### src/rtl/lift_scan_controller.sv
// SCAN lift controller for an N-floor shaft.
// Latches hall/car calls, times travel and door dwell, drives stop info.
module lift_scan_controller #(
  parameter int N_FLOORS      = 5,
  parameter int FLOOR_W       = $clog2(N_FLOORS),
  parameter int TRAVEL_CYCLES = 2,
  parameter int DOOR_CYCLES   = 3
) (
  input  logic                clk,
  input  logic                reset,
  input  logic [N_FLOORS-1:0] DirectionUp,
  input  logic [N_FLOORS-1:0] DirectionDown,
  input  logic [N_FLOORS-1:0] Floors,
  output logic [FLOOR_W-1:0]  NextFloor,
  output logic [1:0]          NextStopDirection,
  output logic [FLOOR_W-1:0]  CurrentFloor,
  output logic                DoorOpen,
  output logic [N_FLOORS-1:0] Pending
);

  localparam int TW = $clog2(TRAVEL_CYCLES + 1);
  localparam int DW = $clog2(DOOR_CYCLES + 1);
  localparam logic [N_FLOORS-1:0] ONE = N_FLOORS'(1);
  localparam logic [N_FLOORS-1:0] TOP_MASK = ~(ONE << (N_FLOORS - 1));
  localparam logic [N_FLOORS-1:0] BOT_MASK = ~ONE;
  localparam logic [N_FLOORS-1:0] NONE = '0;

  typedef enum logic [1:0] {
    IDLE, MOVE_UP, MOVE_DOWN, DOOR_OPEN
  } state_t;

  state_t state, state_nx;
  logic [N_FLOORS-1:0] pend_up, pend_dn, pend_car;
  logic [N_FLOORS-1:0] pend_up_nx, pend_dn_nx, pend_car_nx;
  logic [FLOOR_W-1:0] floor_q, floor_nx;
  logic [FLOOR_W-1:0] next_floor_q, next_floor_nx;
  logic [TW-1:0] travel_q, travel_nx;
  logic [DW-1:0] door_q, door_nx;
  logic last_up, last_up_nx;
  logic served_up, served_up_nx;

  logic [N_FLOORS-1:0] pend_any, hi_c, lo_c, stop_u, stop_d;
  logic [N_FLOORS-1:0] any_nx, stop_u_nx, stop_d_nx;
  logic [N_FLOORS-1:0] in_up, in_dn, in_car, oh_cur, oh_nx;
  logic [FLOOR_W-1:0] arr_floor;
  logic above, below, here, here_up, here_dn;
  logic arr_stop, arr_srv, absorb;
  logic enter_door, srv_sel, go_up, go_dn;

  function automatic logic [N_FLOORS-1:0] higher(
    input logic [N_FLOORS-1:0] v
  );
    logic [N_FLOORS-1:0] r;
    r = '0;
    for (int i = 0; i < N_FLOORS; i++)
      for (int j = 0; j < N_FLOORS; j++)
        if (j > i && v[j]) r[i] = 1'b1;
    return r;
  endfunction

  function automatic logic [N_FLOORS-1:0] lower(
    input logic [N_FLOORS-1:0] v
  );
    logic [N_FLOORS-1:0] r;
    r = '0;
    for (int i = 0; i < N_FLOORS; i++)
      for (int j = 0; j < N_FLOORS; j++)
        if (j < i && v[j]) r[i] = 1'b1;
    return r;
  endfunction

  function automatic logic pick(
    input logic [N_FLOORS-1:0] v,
    input logic [FLOOR_W-1:0]  f
  );
    logic r;
    r = 1'b0;
    for (int i = 0; i < N_FLOORS; i++)
      if (FLOOR_W'(i) == f) r = v[i];
    return r;
  endfunction

  function automatic logic [N_FLOORS-1:0] onehot(
    input logic [FLOOR_W-1:0] f
  );
    return ONE << f;
  endfunction

  function automatic logic [FLOOR_W-1:0] near_up(
    input logic [N_FLOORS-1:0] s,
    input logic [FLOOR_W-1:0]  f
  );
    logic [FLOOR_W-1:0] r;
    r = f;
    for (int i = N_FLOORS - 1; i >= 0; i--)
      if (FLOOR_W'(i) > f && s[i]) r = FLOOR_W'(i);
    return r;
  endfunction

  function automatic logic [FLOOR_W-1:0] near_dn(
    input logic [N_FLOORS-1:0] s,
    input logic [FLOOR_W-1:0]  f
  );
    logic [FLOOR_W-1:0] r;
    r = f;
    for (int i = 0; i < N_FLOORS; i++)
      if (FLOOR_W'(i) < f && s[i]) r = FLOOR_W'(i);
    return r;
  endfunction

  assign pend_any = pend_up | pend_dn | pend_car;
  assign hi_c = higher(pend_any);
  assign lo_c = lower(pend_any);
  assign stop_u = pend_car | pend_up | (pend_dn & ~hi_c);
  assign stop_d = pend_car | pend_dn | (pend_up & ~lo_c);

  assign above = pick(hi_c, floor_q);
  assign below = pick(lo_c, floor_q);
  assign here = pick(pend_any, floor_q);
  assign here_up = pick(pend_up, floor_q);
  assign here_dn = pick(pend_dn, floor_q);

  assign arr_floor = (state == MOVE_UP) ? floor_q + FLOOR_W'(1)
                                        : floor_q - FLOOR_W'(1);
  assign arr_stop = (state == MOVE_UP) ? pick(stop_u, arr_floor)
                                       : pick(stop_d, arr_floor);
  // Arriving with only the opposite call left at the end of the run
  // serves that call, so it turns the car around.
  assign arr_srv = (state == MOVE_UP)
    ? ~(pick(pend_dn, arr_floor) & ~pick(hi_c, arr_floor)
        & ~pick(pend_up, arr_floor))
    : (pick(pend_up, arr_floor) & ~pick(lo_c, arr_floor)
       & ~pick(pend_dn, arr_floor));

  // Next-state logic: transitions, timers, direction memory
  always_comb begin
    state_nx = state;
    floor_nx = floor_q;
    travel_nx = travel_q;
    door_nx = door_q;
    last_up_nx = last_up;
    served_up_nx = served_up;
    enter_door = 1'b0;
    srv_sel = last_up;
    go_up = 1'b0;
    go_dn = 1'b0;
    unique case (state)
      IDLE: begin
        if (here) begin
          enter_door = 1'b1;
          srv_sel = last_up ? (here_up | ~here_dn)
                            : (here_up & ~here_dn);
        end else if (above && below) begin
          go_up = last_up;
          go_dn = ~last_up;
        end else begin
          go_up = above;
          go_dn = below;
        end
      end
      MOVE_UP, MOVE_DOWN: begin
        if (travel_q == TW'(TRAVEL_CYCLES - 1)) begin
          travel_nx = '0;
          floor_nx = arr_floor;
          if (arr_stop) begin
            enter_door = 1'b1;
            srv_sel = arr_srv;
          end
        end else begin
          travel_nx = travel_q + TW'(1);
        end
      end
      DOOR_OPEN: begin
        if (door_q == DW'(DOOR_CYCLES - 1)) begin
          door_nx = '0;
          state_nx = IDLE;
          go_up = above & (last_up | ~below);
          go_dn = below & (~last_up | ~above);
        end else begin
          door_nx = door_q + DW'(1);
        end
      end
    endcase
    if (go_up) begin
      state_nx = MOVE_UP;
      last_up_nx = 1'b1;
      travel_nx = '0;
    end
    if (go_dn) begin
      state_nx = MOVE_DOWN;
      last_up_nx = 1'b0;
      travel_nx = '0;
    end
    if (enter_door) begin
      state_nx = DOOR_OPEN;
      door_nx = '0;
      served_up_nx = srv_sel;
    end
  end

  assign oh_cur = onehot(floor_q);
  assign oh_nx = onehot(floor_nx);
  assign absorb = (state == DOOR_OPEN);

  assign in_car = Floors & ~(absorb ? oh_cur : NONE);
  assign in_up = DirectionUp & TOP_MASK
    & ~((absorb && served_up) ? oh_cur : NONE);
  assign in_dn = DirectionDown & BOT_MASK
    & ~((absorb && !served_up) ? oh_cur : NONE);

  assign pend_car_nx = (pend_car & ~(enter_door ? oh_nx : NONE))
    | in_car;
  assign pend_up_nx = (pend_up
    & ~((enter_door && srv_sel) ? oh_nx : NONE)) | in_up;
  assign pend_dn_nx = (pend_dn
    & ~((enter_door && !srv_sel) ? oh_nx : NONE)) | in_dn;

  assign any_nx = pend_up_nx | pend_dn_nx | pend_car_nx;
  assign stop_u_nx = pend_car_nx | pend_up_nx
    | (pend_dn_nx & ~higher(any_nx));
  assign stop_d_nx = pend_car_nx | pend_dn_nx
    | (pend_up_nx & ~lower(any_nx));

  assign next_floor_nx =
    (state_nx == MOVE_UP)   ? near_up(stop_u_nx, floor_nx) :
    (state_nx == MOVE_DOWN) ? near_dn(stop_d_nx, floor_nx) :
                              floor_nx;

  // State and datapath registers
  always_ff @(posedge clk or posedge reset) begin
    if (reset) begin
      state <= IDLE;
      floor_q <= '0;
      next_floor_q <= '0;
      travel_q <= '0;
      door_q <= '0;
      last_up <= 1'b1;
      served_up <= 1'b1;
      pend_up <= '0;
      pend_dn <= '0;
      pend_car <= '0;
    end else begin
      state <= state_nx;
      floor_q <= floor_nx;
      next_floor_q <= next_floor_nx;
      travel_q <= travel_nx;
      door_q <= door_nx;
      last_up <= last_up_nx;
      served_up <= served_up_nx;
      pend_up <= pend_up_nx;
      pend_dn <= pend_dn_nx;
      pend_car <= pend_car_nx;
    end
  end

  // Output decode from the current state
  always_comb begin
    NextStopDirection = 2'b00;
    DoorOpen = 1'b0;
    unique case (state)
      MOVE_UP:   NextStopDirection = 2'b10;
      MOVE_DOWN: NextStopDirection = 2'b01;
      DOOR_OPEN: DoorOpen = 1'b1;
      default:   ;
    endcase
  end

  assign CurrentFloor = floor_q;
  assign NextFloor = next_floor_q;
  assign Pending = pend_any;

endmodule

### config.mk
export PLATFORM = asap7
export DESIGN_NAME = lift_scan_controller
export DESIGN_NICKNAME = d
export VERILOG_FILES = /design/src/rtl/lift_scan_controller.sv
export SDC_FILE = /design/constraint.sdc
export NUM_CORES = 1
export LEC_CHECK = 0
export ABC_CLOCK_PERIOD_IN_PS = 360
export BUFFER_PORTS_ARGS = -buffer_cell BUFx4_ASAP7_75t_R
export CORE_UTILIZATION = 40
export CORNER = BC
export CTS_BUF_LIST = BUFx16f_ASAP7_75t_R
export CTS_CLUSTER_DIAMETER = 8
export DETAILED_ROUTE_END_ITERATION = 7
export SETUP_SLACK_MARGIN = 20.0
export SLEW_MARGIN = 20
export SYNTH_ARGS = -nofsm -noshare
export SYNTH_HDL_FRONTEND = slang
export SYNTH_SLANG_ARGS = --single-unit
### constraint.sdc
# times in ps, capacitances in fF
create_clock -name clk -period 360 [get_ports clk]
set_input_delay 54 -clock clk [delete_from_list [all_inputs] [get_ports clk]]
set_output_delay 54 -clock clk [all_outputs]
set_load 5 [all_outputs]
### asap7_excerpts/config.mk
# From asap7/config.mk (excerpt)
# The design's config.mk overrides what is set with ?=.
export DONT_USE_CELLS          = *x1p*_ASAP7* *xp*_ASAP7*
export DONT_USE_CELLS          += SDF* ICG*
export IO_PLACER_H             ?= M4
export IO_PLACER_V             ?= M5
export PLACE_DENSITY ?= 0.60
export MIN_ROUTING_LAYER       ?= M2
export MIN_CLK_ROUTING_LAYER   ?= M4
export MAX_ROUTING_LAYER       ?= M7
### asap7_excerpts/tech.lef
# From asap7/lef/asap7_tech_1x_201209.lef (excerpt)
LAYER M2
  TYPE ROUTING ;
  DIRECTION HORIZONTAL ;
  WIDTH 0.018 ;
  PITCH 0.045 0.036 ;
END M2
LAYER M3
  TYPE ROUTING ;
  DIRECTION VERTICAL ;
  PITCH 0.036 ;
  WIDTH 0.018 ;
END M3
LAYER M4
  TYPE ROUTING ;
  DIRECTION HORIZONTAL ;
  PITCH 0.048 ;
  WIDTH 0.024 ;
END M4
LAYER M5
  TYPE ROUTING ;
  DIRECTION VERTICAL ;
  PITCH 0.048 ;
  WIDTH 0.024 ;
END M5
LAYER M6
  TYPE ROUTING ;
  DIRECTION HORIZONTAL ;
  PITCH 0.064 ;
  WIDTH 0.032 ;
END M6
LAYER M7
  TYPE ROUTING ;
  DIRECTION VERTICAL ;
  PITCH 0.064 ;
  WIDTH 0.032 ;
  TYPE ROUTING ;
  DIRECTION VERTICAL ;
END M7
# From asap7/lef/asap7sc7p5t_28_R_1x_220121a.lef (excerpt)
SITE asap7sc7p5t
  CLASS CORE ;
  SIZE 0.054 BY 0.270 ;
END asap7sc7p5t
### asap7_excerpts/setRC.tcl
# From asap7/setRC.tcl (excerpt)
# kohm/um and fF/um, for estimates until the routed wires are extracted.
set_layer_rc -layer M2 -resistance 4.62311E-02 -capacitance 1.84542E-01
set_layer_rc -layer M3 -resistance 3.63251E-02 -capacitance 1.53955E-01
set_layer_rc -layer M4 -resistance 2.03083E-02 -capacitance 1.89434E-01
set_layer_rc -layer M5 -resistance 1.93005E-02 -capacitance 1.71593E-01
set_layer_rc -layer M6 -resistance 1.18619E-02 -capacitance 1.76146E-01
set_layer_rc -layer M7 -resistance 1.25311E-02 -capacitance 1.47030E-01
set_wire_rc -signal -resistance 3.23151E-02 -capacitance 1.73323E-01
set_wire_rc -clock -resistance 5.13971E-02 -capacitance 1.44549E-01
### asap7_excerpts/cells.lib
/* Excerpt of the cell library that the flow read, with its values unchanged. Cells: for some kinds
   of gate, the type with the most total area after synthesis. It also covers part of the worst
   setup path after synthesis. Some of that path's arcs have their delay table, with only the index
   points near the path's slews and loads. Where several tables fit an arc's edges, the slowest sets
   its delay; tables that set no delay on this path are left out. Further tables are examples, with
   their first few index points only. Units and nominal conditions, the same in each file, are given
   once. Everything else is left out. */
/* asap7/lib/NLDM/asap7sc7p5t_AO_RVT_FF_nldm_211120.lib.gz */
library (asap7sc7p5t_AO_RVT_FF_nldm_211120) {
  delay_model : table_lookup;
  capacitive_load_unit (1,ff);
  leakage_power_unit : "1pW";
  time_unit : "1ps";
  voltage_unit : "1V";
  input_threshold_pct_fall : 50;
  input_threshold_pct_rise : 50;
  nom_temperature : 0;
  nom_voltage : 0.77;
  output_threshold_pct_fall : 50;
  output_threshold_pct_rise : 50;
  slew_lower_threshold_pct_fall : 10;
  slew_lower_threshold_pct_rise : 10;
  slew_upper_threshold_pct_fall : 90;
  slew_upper_threshold_pct_rise : 90;
  operating_conditions (PVT_0P77V_0C) {
    process : 1;
    temperature : 0;
    voltage : 0.77;
  }
  lu_table_template (delay_template_7x7_x1) {
    variable_1 : input_net_transition;
    variable_2 : total_output_net_capacitance;
  }
  cell (AO21x1_ASAP7_75t_R) {
    area : 0.08748;
    leakage_power () {
      value : 82.0151;
    }
    pin (Y) {
      direction : output;
      function : "(A1 * A2) + (B)";
    }
    pin (A1) {
      direction : input;
      capacitance : 0.620008;
      rise_capacitance : 0.620008;
      fall_capacitance : 0.611597;
    }
    pin (A2) {
      direction : input;
      capacitance : 0.634173;
      rise_capacitance : 0.634173;
      fall_capacitance : 0.634001;
    }
    pin (B) {
      direction : input;
      capacitance : 0.634463;
      rise_capacitance : 0.626818;
      fall_capacitance : 0.634463;
    }
  }
  cell (AO221x1_ASAP7_75t_R) {
    area : 0.1458;
    pin (Y) {
      direction : output;
      function : "(A1 * A2) + (B1 * B2) + (C)";
      timing () {
        related_pin : "C";
        timing_sense : positive_unate;
        timing_type : combinational;
        when : "(A1 * !A2 * B1 * !B2)";
        cell_fall (delay_template_7x7_x1) {
          index_1 ("5, 10");
          index_2 ("0.72, 1.44");
          values ( \
            "20.9785, 23.5442", \
            "22.1031, 24.6781" \
          );
        }
      }
    }
    pin (A1) {
      direction : input;
      capacitance : 0.524398;
      rise_capacitance : 0.51688;
      fall_capacitance : 0.524398;
    }
    pin (A2) {
      direction : input;
      capacitance : 0.490212;
      rise_capacitance : 0.487368;
      fall_capacitance : 0.490212;
    }
    pin (B1) {
      direction : input;
      capacitance : 0.570435;
      rise_capacitance : 0.570421;
      fall_capacitance : 0.570435;
    }
    pin (B2) {
      direction : input;
      capacitance : 0.537586;
      rise_capacitance : 0.537586;
      fall_capacitance : 0.532511;
    }
    pin (C) {
      direction : input;
      capacitance : 0.534412;
      rise_capacitance : 0.526688;
      fall_capacitance : 0.534412;
    }
  }
}
/* asap7/lib/NLDM/asap7sc7p5t_INVBUF_RVT_FF_nldm_220122.lib.gz */
library (asap7sc7p5t_INVBUF_RVT_FF_nldm_211120) {
  lu_table_template (delay_template_7x7_x1) {
    variable_1 : input_net_transition;
    variable_2 : total_output_net_capacitance;
  }
  cell (BUFx6f_ASAP7_75t_R) {
    area : 0.1458;
    pin (Y) {
      direction : output;
      function : "A";
      timing () {
        related_pin : "A";
        timing_sense : positive_unate;
        timing_type : combinational;
        cell_rise (delay_template_7x7_x1) {
          index_1 ("20, 40");
          index_2 ("2.88, 5.76, 11.52");
          values ( \
            "15.2904, 17.0001, 19.9247", \
            "18.7636, 20.5212, 23.5191" \
          );
        }
      }
    }
    pin (A) {
      direction : input;
      capacitance : 1.33316;
      rise_capacitance : 1.33316;
      fall_capacitance : 1.32962;
    }
  }
}
/* asap7/lib/NLDM/asap7sc7p5t_OA_RVT_FF_nldm_211120.lib.gz */
library (asap7sc7p5t_OA_RVT_FF_nldm_211120) {
  lu_table_template (delay_template_7x7_x1) {
    variable_1 : input_net_transition;
    variable_2 : total_output_net_capacitance;
  }
  cell (OA21x2_ASAP7_75t_R) {
    area : 0.10206;
    pin (Y) {
      direction : output;
      function : "(A1 * B) + (A2 * B)";
      timing () {
        related_pin : "B";
        timing_sense : positive_unate;
        timing_type : combinational;
        when : "(A1 * A2)";
        cell_fall (delay_template_7x7_x1) {
          index_1 ("20, 40");
          index_2 ("1.44, 2.88, 5.76");
          values ( \
            "17.1927, 19.2881, 22.9558", \
            "21.7549, 23.9414, 27.7033" \
          );
        }
      }
    }
    pin (A1) {
      direction : input;
      capacitance : 0.618357;
      rise_capacitance : 0.61012;
      fall_capacitance : 0.618357;
    }
    pin (A2) {
      direction : input;
      capacitance : 0.64849;
      rise_capacitance : 0.64849;
      fall_capacitance : 0.648421;
    }
    pin (B) {
      direction : input;
      capacitance : 0.636321;
      rise_capacitance : 0.636321;
      fall_capacitance : 0.629252;
    }
  }
  cell (OAI21x1_ASAP7_75t_R) {
    area : 0.11664;
    leakage_power () {
      value : 91.5746;
    }
    pin (Y) {
      direction : output;
      function : "(!A1 * !A2) + (!B)";
    }
    pin (A1) {
      direction : input;
      capacitance : 1.23921;
      rise_capacitance : 1.23921;
      fall_capacitance : 1.22492;
    }
    pin (A2) {
      direction : input;
      capacitance : 1.07892;
      rise_capacitance : 1.07761;
      fall_capacitance : 1.07892;
    }
    pin (B) {
      direction : input;
      capacitance : 1.37889;
      rise_capacitance : 1.37827;
      fall_capacitance : 1.37889;
    }
  }
}
/* asap7/lib/NLDM/asap7sc7p5t_SIMPLE_RVT_FF_nldm_211120.lib.gz */
library (asap7sc7p5t_SIMPLE_RVT_FF_nldm_250407) {
  lu_table_template (delay_template_7x7) {
    variable_1 : input_net_transition;
    variable_2 : total_output_net_capacitance;
  }
  cell (AND2x2_ASAP7_75t_R) {
    area : 0.08748;
    cell_leakage_power : 91.3895;
    leakage_power () {
      value : 91.3895;
    }
    pin (Y) {
      direction : output;
      function : "(A * B)";
    }
    pin (A) {
      direction : input;
      capacitance : 0.565527;
      rise_capacitance : 0.565527;
      fall_capacitance : 0.554236;
    }
    pin (B) {
      direction : input;
      capacitance : 0.577011;
      rise_capacitance : 0.576139;
      fall_capacitance : 0.577011;
    }
  }
  cell (NAND2x1_ASAP7_75t_R) {
    area : 0.08748;
    cell_leakage_power : 73.0228;
    leakage_power () {
      value : 73.0228;
    }
    pin (Y) {
      direction : output;
      function : "(!A) + (!B)";
    }
    pin (A) {
      direction : input;
      capacitance : 1.07898;
      rise_capacitance : 1.07898;
      fall_capacitance : 1.04531;
    }
    pin (B) {
      direction : input;
      capacitance : 1.08055;
      rise_capacitance : 1.07894;
      fall_capacitance : 1.08055;
    }
  }
  cell (OR4x1_ASAP7_75t_R) {
    area : 0.10206;
    pin (Y) {
      direction : output;
      function : "(A) + (B) + (C) + (D)";
      timing () {
        related_pin : "C";
        timing_sense : positive_unate;
        timing_type : combinational;
        cell_fall (delay_template_7x7) {
          index_1 ("10, 20, 40");
          index_2 ("0.72, 1.44");
          values ( \
            "25.9044, 28.7735", \
            "27.6714, 30.5369", \
            "30.6466, 33.6204" \
          );
        }
      }
    }
    pin (A) {
      direction : input;
      capacitance : 0.65693;
      rise_capacitance : 0.65693;
      fall_capacitance : 0.65538;
    }
    pin (B) {
      direction : input;
      capacitance : 0.613645;
      rise_capacitance : 0.602144;
      fall_capacitance : 0.613645;
    }
    pin (C) {
      direction : input;
      capacitance : 0.612334;
      rise_capacitance : 0.599666;
      fall_capacitance : 0.612334;
    }
    pin (D) {
      direction : input;
      capacitance : 0.630443;
      rise_capacitance : 0.61667;
      fall_capacitance : 0.630443;
    }
  }
}
/* asap7/lib/NLDM/asap7sc7p5t_SEQ_RVT_FF_nldm_220123.lib */
library (asap7sc7p5t_SEQ_RVT_FF_nldm_220123) {
  power_lut_template (passive_power_template_7x1) {
    variable_1 : input_transition_time;
  }
  cell (DFFASRHQNx1_ASAP7_75t_R) {
    area : 0.37908;
    leakage_power () {
      value : 190.671;
    }
    pin (QN) {
      direction : output;
      function : "IQN";
    }
    pin (CLK) {
      direction : input;
      capacitance : 0.503152;
      rise_capacitance : 0.503152;
      fall_capacitance : 0.502958;
      internal_power () {
        when : "(!D * !RESETN * !SETN * !QN)";
        rise_power (passive_power_template_7x1) {
          index_1 ("5, 10, 20");
          values ( \
            "0.3345, 0.32966, 0.324972" \
          );
        }
      }
    }
    pin (D) {
      direction : input;
      capacitance : 0.623429;
      rise_capacitance : 0.623429;
      fall_capacitance : 0.620511;
    }
    pin (RESETN) {
      direction : input;
      capacitance : 0.802909;
      rise_capacitance : 0.802909;
      fall_capacitance : 0.800303;
    }
    pin (SETN) {
      direction : input;
      capacitance : 1.16446;
      rise_capacitance : 1.16211;
      fall_capacitance : 1.16446;
    }
    ff (IQN,IQNN) {
      clear : "!SETN";
      clocked_on : "CLK";
      next_state : "!D";
      preset : "!RESETN";
    }
  }
}
# Use of the excerpt's cells after synthesis
[synth_cell_usage]
columns = ["cell", "count", "total_area_um2"]
rows = [
  ["DFFASRHQNx1", 29, 10.993],
  ["OAI21x1", 24, 2.799],
  ["AO21x1", 28, 2.449],
  ["NAND2x1", 28, 2.449],
  ["AND2x2", 24, 2.100],
  ["OA21x2", 19, 1.939],
  ["AO221x1", 6, 0.875],
  ["OR4x1", 8, 0.816],
  ["BUFx6f", 1, 0.146],
  ["other types (38)", 199, 20.908],
  ["all cells", 366, 45.475],
]

# Cell delays on the worst setup path before layout
# Ideal clock, no wire load.
[synth_launch]
path_type = "flip-flop to flip-flop"
launch_clock_arrival_ps = 0.0
[synth_path_arcs]
columns = ["cell", "arc", "edge_in_out", "in_slew_ps", "fanout", "load_fF", "arc_delay_ps", "t_out_ps"]
rows = [
  ["DFFASRHQNx1", "CLK->QN", "rise->rise", 0.0, 6, 4.68, 50.8, 50.8],
  ["AND3x4", "B->Y", "rise->rise", 37.7, 6, 6.58, 30.1, 80.9],
  ["INVx4", "A->Y", "rise->fall", 16.6, 5, 7.44, 10.4, 91.3],
  ["OR4x1", "C->Y", "fall->fall", 13.1, 1, 0.63, 26.1, 117.4],
  ["AND3x1", "C->Y", "fall->fall", 9.8, 1, 0.61, 12.7, 130.2],
  ["OA33x2", "A3->Y", "fall->fall", 6.3, 2, 1.42, 28.6, 158.8],
  ["AO221x1", "A2->Y", "fall->fall", 12.0, 3, 2.67, 28.7, 187.5],
  ["AOI21x1", "A2->Y", "fall->rise", 18.2, 6, 4.30, 20.0, 207.4],
  ["BUFx6f", "A->Y", "rise->rise", 31.2, 10, 9.27, 20.8, 228.2],
  ["AOI21x1", "A1->Y", "rise->fall", 13.3, 2, 1.19, 9.4, 237.7],
  ["OR4x1", "B->Y", "fall->fall", 14.0, 3, 2.21, 30.9, 268.6],
  ["AOI21x1", "A2->Y", "fall->rise", 17.4, 5, 3.35, 17.4, 285.9],
  ["AND5x1", "D->Y", "rise->rise", 25.6, 1, 1.10, 32.7, 318.7],
  ["OAI22x1", "B1->Y", "rise->fall", 14.6, 3, 2.66, 13.3, 332.0],
  ["OA21x2", "B->Y", "fall->fall", 22.9, 1, 0.53, 16.5, 348.5],
  ["AO221x1", "C->Y", "fall->fall", 5.9, 1, 0.62, 20.8, 369.3],
]
[synth_path_end]
arrival_time_ps = 369.3
required_ps = 354.3
path_slack_ps = -15.1

==> metrics.md <==
| Metric | Value |
|---|---|
| Mapped Avg Cell Area | 0.124 µm² |
| Placement Rows | 39 |
| Hpwl dp | 1010 µm |
| Final hold vios | 0 |
| Finish-stage setup viols | 3 |
| Max_slew headroom | 0.401 |
| Fin crit share | 1.03 |
| PwrDens | 26800 nW/µm² |
| Dominant combinational cell family by area after synthesis | compound AO/OA/AOI/OAI gates |
| Top Ports | 31 |
| Largest cells by area after synthesis | DFFASRHQNx1 (24%), OAI21x1 (6.2%), AO21x1 (5.4%) |
| Remaining Overflow, GRT | 0 |
| Worst Tran Pin Value | 192 ps |
| Synth Instances | 366 |
| Syn Std Cell Area | 45.5 µm² |
| CP Buf/Inv Count | 2 |
| Slowest CP cell | DFFASRHQNx1 |
| Critical path type | reg -> reg |
| Routability cong. | 0.599 |
| Fmax | 2.70 GHz |
| Synth area leader | DFFASRHQNx1 |
| FF-to-FF path depth | 14 |
| Hold path cells | 3 |
| RSZ-0062 raised after global routing | yes |
| Main synth FF type | DFFASRHQNx1 |
| Commonest cells after routing, fill and taps aside | BUFx3 (83), INVx1 (32), DFFASRHQNx1 (29), TIEHIx1 (29) |
| Diode count | 0 |
| Vias in the first global route | 3825 |
| Die area | 160 µm² |
| Via count | 4199 |
| Simple-Gate Fraction of Synth Area | 0.280 |
| Routed len/inst | 2.15 µm |
| Post-synthesis compound-gate area fraction | 0.382 |
| WP depth | 14 |
| Net switching share of the total power | 0.447 |
| First-pass GRT wire length | 1940 µm |
| Sequential-to-total area share from yosys stat | 0.242 |
| Vias per cell | 7.20 |
| Clock network power share | 0.116 |
| Req. time, crit path | 386 ps |
| P_sw | 727 µW |
| DRC errors left | 0 |
| Die H | 12.7 µm |
| Iteration-0 DRC Markers | 74 |
| HP Class | in -> reg |
| CP Capture Type | flop |
| Worst stage delay on the critical path | 53 ps |
| Violated checks | setup timing |
| Area growth, synth to finish | 33.5% |
| Crit path max fanout | 7 |
| Largest net degree at the start of global routing | 30 |
| Core box area | 111 µm² |
| Post-synthesis adder-cell area fraction | 0.00577 |
| TritonCTS clock tree | built |
| Final #Nets | 521 |
| Die Wd | 12.7 µm |
| Tot GR Track Use | 0.0946 |
| Family with the most delay on the worst path | compound AO/OA/AOI/OAI gates |
| Max_cap viols | 0 |
| Reg power frac | 0.126 |
| Drt total wl | 1250 µm |
| Cts hold-fix bufs | 0 |
| Leak Pwr | 0.0409 µW |
| Post-layout min period | 370 ps |
| PortBufs | 28 |
| H-Tree Depth | 2 |
| Layout Utilization | 0.545 |
| Distinct cells, synth | 47 |
| Commonest non-fill, non-tap cell in the layout | BUFx3 |
| CTS max path bufs | 2 |
| Drt pass-1 iters | 5 |
| Ys async rst share | 1.00 |
| Clk_skew | 2.04 ps |
| Comb power frac | 0.759 |
| Worst-Skew Late Latency | 32 ps |
| Clock-pin slew on the worst setup and hold paths | 8 ps |
| Top-area cell type share of the netlist area | 0.242 |
| YS warnings | 1 |
| Startpoint Class | flop |
| Initial Util | 0.408 |
| Clk sinks | 29 |
| CTS buffer count | 5 |
| Share of cells above drive strength 1 | 0.479 |
| CP arrival | 396 ps |
| Clock Tree Root | BUFx16f |
| Post-synthesis register bit count | 29 |
| Fin worst setup slack | -10.3 ps |
| Post-synthesis xor/xnor area fraction | 0.0141 |
| Run status | finished, violations left |
| Internal | 898 µW |
| Worst VDD drop | 7.97 mV |
| Final Slew Violations | 0 |
| Critical path, cell by cell | INVx2, NAND2x1, AND4x1, OA222x2, AO221x1, AOI21x1, BUFx6f, AND2x2, AO32x1, OA211x2, AND2x4, AO21x1, AO221x1, OA211x2 |
| Overall power | 1630 µW |
| ANT nets after route | 0 |
[power by group through the flow]
stage / Combinational (µW) / Clock [µW] / Sequential, µW
floorplan: 916 / 0 / 207
global placement: 1190 / 0 / 205
detailed placement: 1200 / 0 / 206
CTS: 1220 / 189 / 205
global route: 1270 / 193 / 207
finish: 1230 / 188 / 204
[timing repair]
action	CTS	global route
endpoints found under the setup margin	3	3
setup buffers	4	2
resized for setup	4	0
pin swaps	10	3
[area by class of cell]
cell class | count | area [µm²]
clock buffer | 5 | 1.60
clock inverter | 3 | 0.160
fill | 602 | 50.7
inverter | 40 | 2.14
multi-input combinational | 282 | 31.3
sequential | 29 | 11.0
tap | 78 | 2.27
tie | 29 | 1.27
timing repair buffer | 117 | 11.0
[layer usage]
| layer | share of wire | global-route usage | wire [µm] |
|---|---|---|---|
| M5 | 0.017 | 0.0175 | 21 |
| M4 | 0.11 | 0.0228 | 139 |
| M3 | 0.49 | 0.192 | 609 |
| M6 | 0 | 0 | 0 |
| M2 | 0.38 | 0.227 | 480 |
| M7 | 0 | 0 | 0 |
[kinds of logic (layout without fill, tap and decap cells)]
family | after synthesis | count (layout)
flops | 29 | 29
other cells | 1 | 29
simple gates | 135 | 135
fa+ha+maj | 2 | 2
compound gates | 141 | 141
buf+inv | 54 | 165
xor+xnor | 4 | 4
[flip-flops by register name, summed over array words and instances (netlist names)]
signal / flops
CurrentFloor: 3
NextFloor: 3
door_q: 2
last_up: 1
pend_car: 5
pend_dn: 5
pend_up: 5
served_up: 1
state: 2
travel_q: 2
[Yosys cell counts, types with 3 or more instances]
cell type / instances
OR3x1: 24
AO221x1: 6
INVx2: 3
AO32x1: 7
OAI21x1: 24
AND4x1: 3
NAND2x1: 28
INVx3: 4
OR2x2: 13
AND2x2: 24
XNOR2x2: 4
INVx1: 31
AND3x1: 18
OA21x2: 19
AOI21x1: 10
OA222x2: 3
BUFx3: 4
OAI22x1: 4
AO21x1: 28
OA22x2: 8
AND3x4: 4
OA211x2: 15
DFFASRHQNx1: 29
OA31x2: 5
OR4x1: 8
BUFx2: 7
NOR2x1: 6
[per-stage QoR]
| step | setup WS (ps) | cells | setup TNS, ps | hold WS [ps] | cell area [µm²] |
|---|---|---|---|---|---|
| 5_1_grt | -19.4 | 583 | -50.6 | 37.9 | 60.7 |
| 3_5_place_dp | -12.6 | 569 | -31.0 | 43.4 | 58.2 |
| 2_1_floorplan | -10.8 | 394 | -31.3 | 40.5 | 46.9 |
| 3_3_place_gp | -11.2 | 569 | -27.8 | 43.1 | 58.2 |
| 4_1_cts | -8.43 | 581 | -17.5 | 37.2 | 60.6 |
| 6_report | -10.3 | 583 | -27.8 | 38.4 | 60.7 |
[worst reg2reg max path, stage by stage (launching register included)]
cell and delay, ps:
DFFASRHQNx1 53, INVx2 18, NAND2x1 23, AND4x1 25
OA222x2 27, AO221x1 26, AOI21x1 22, BUFx6f 21
AND2x2 14, AO32x1 24, OA211x2 29, AND2x4 17
AO21x1 18, AO221x1 21, OA211x2 26
[worst paths after layout]
path	startpoint	endpoint	slack [ps]
min in group asynchronous	reset	NextFloor[0]	76
max	state[0]	NextFloor[0]	-10
max in group asynchronous	reset	last_up	215
min reg2reg	served_up	served_up	44
max reg2reg	state[0]	NextFloor[0]	-10
min	DirectionUp[0]	pend_up[0]	38
Power figures use the tool's default switching activity.
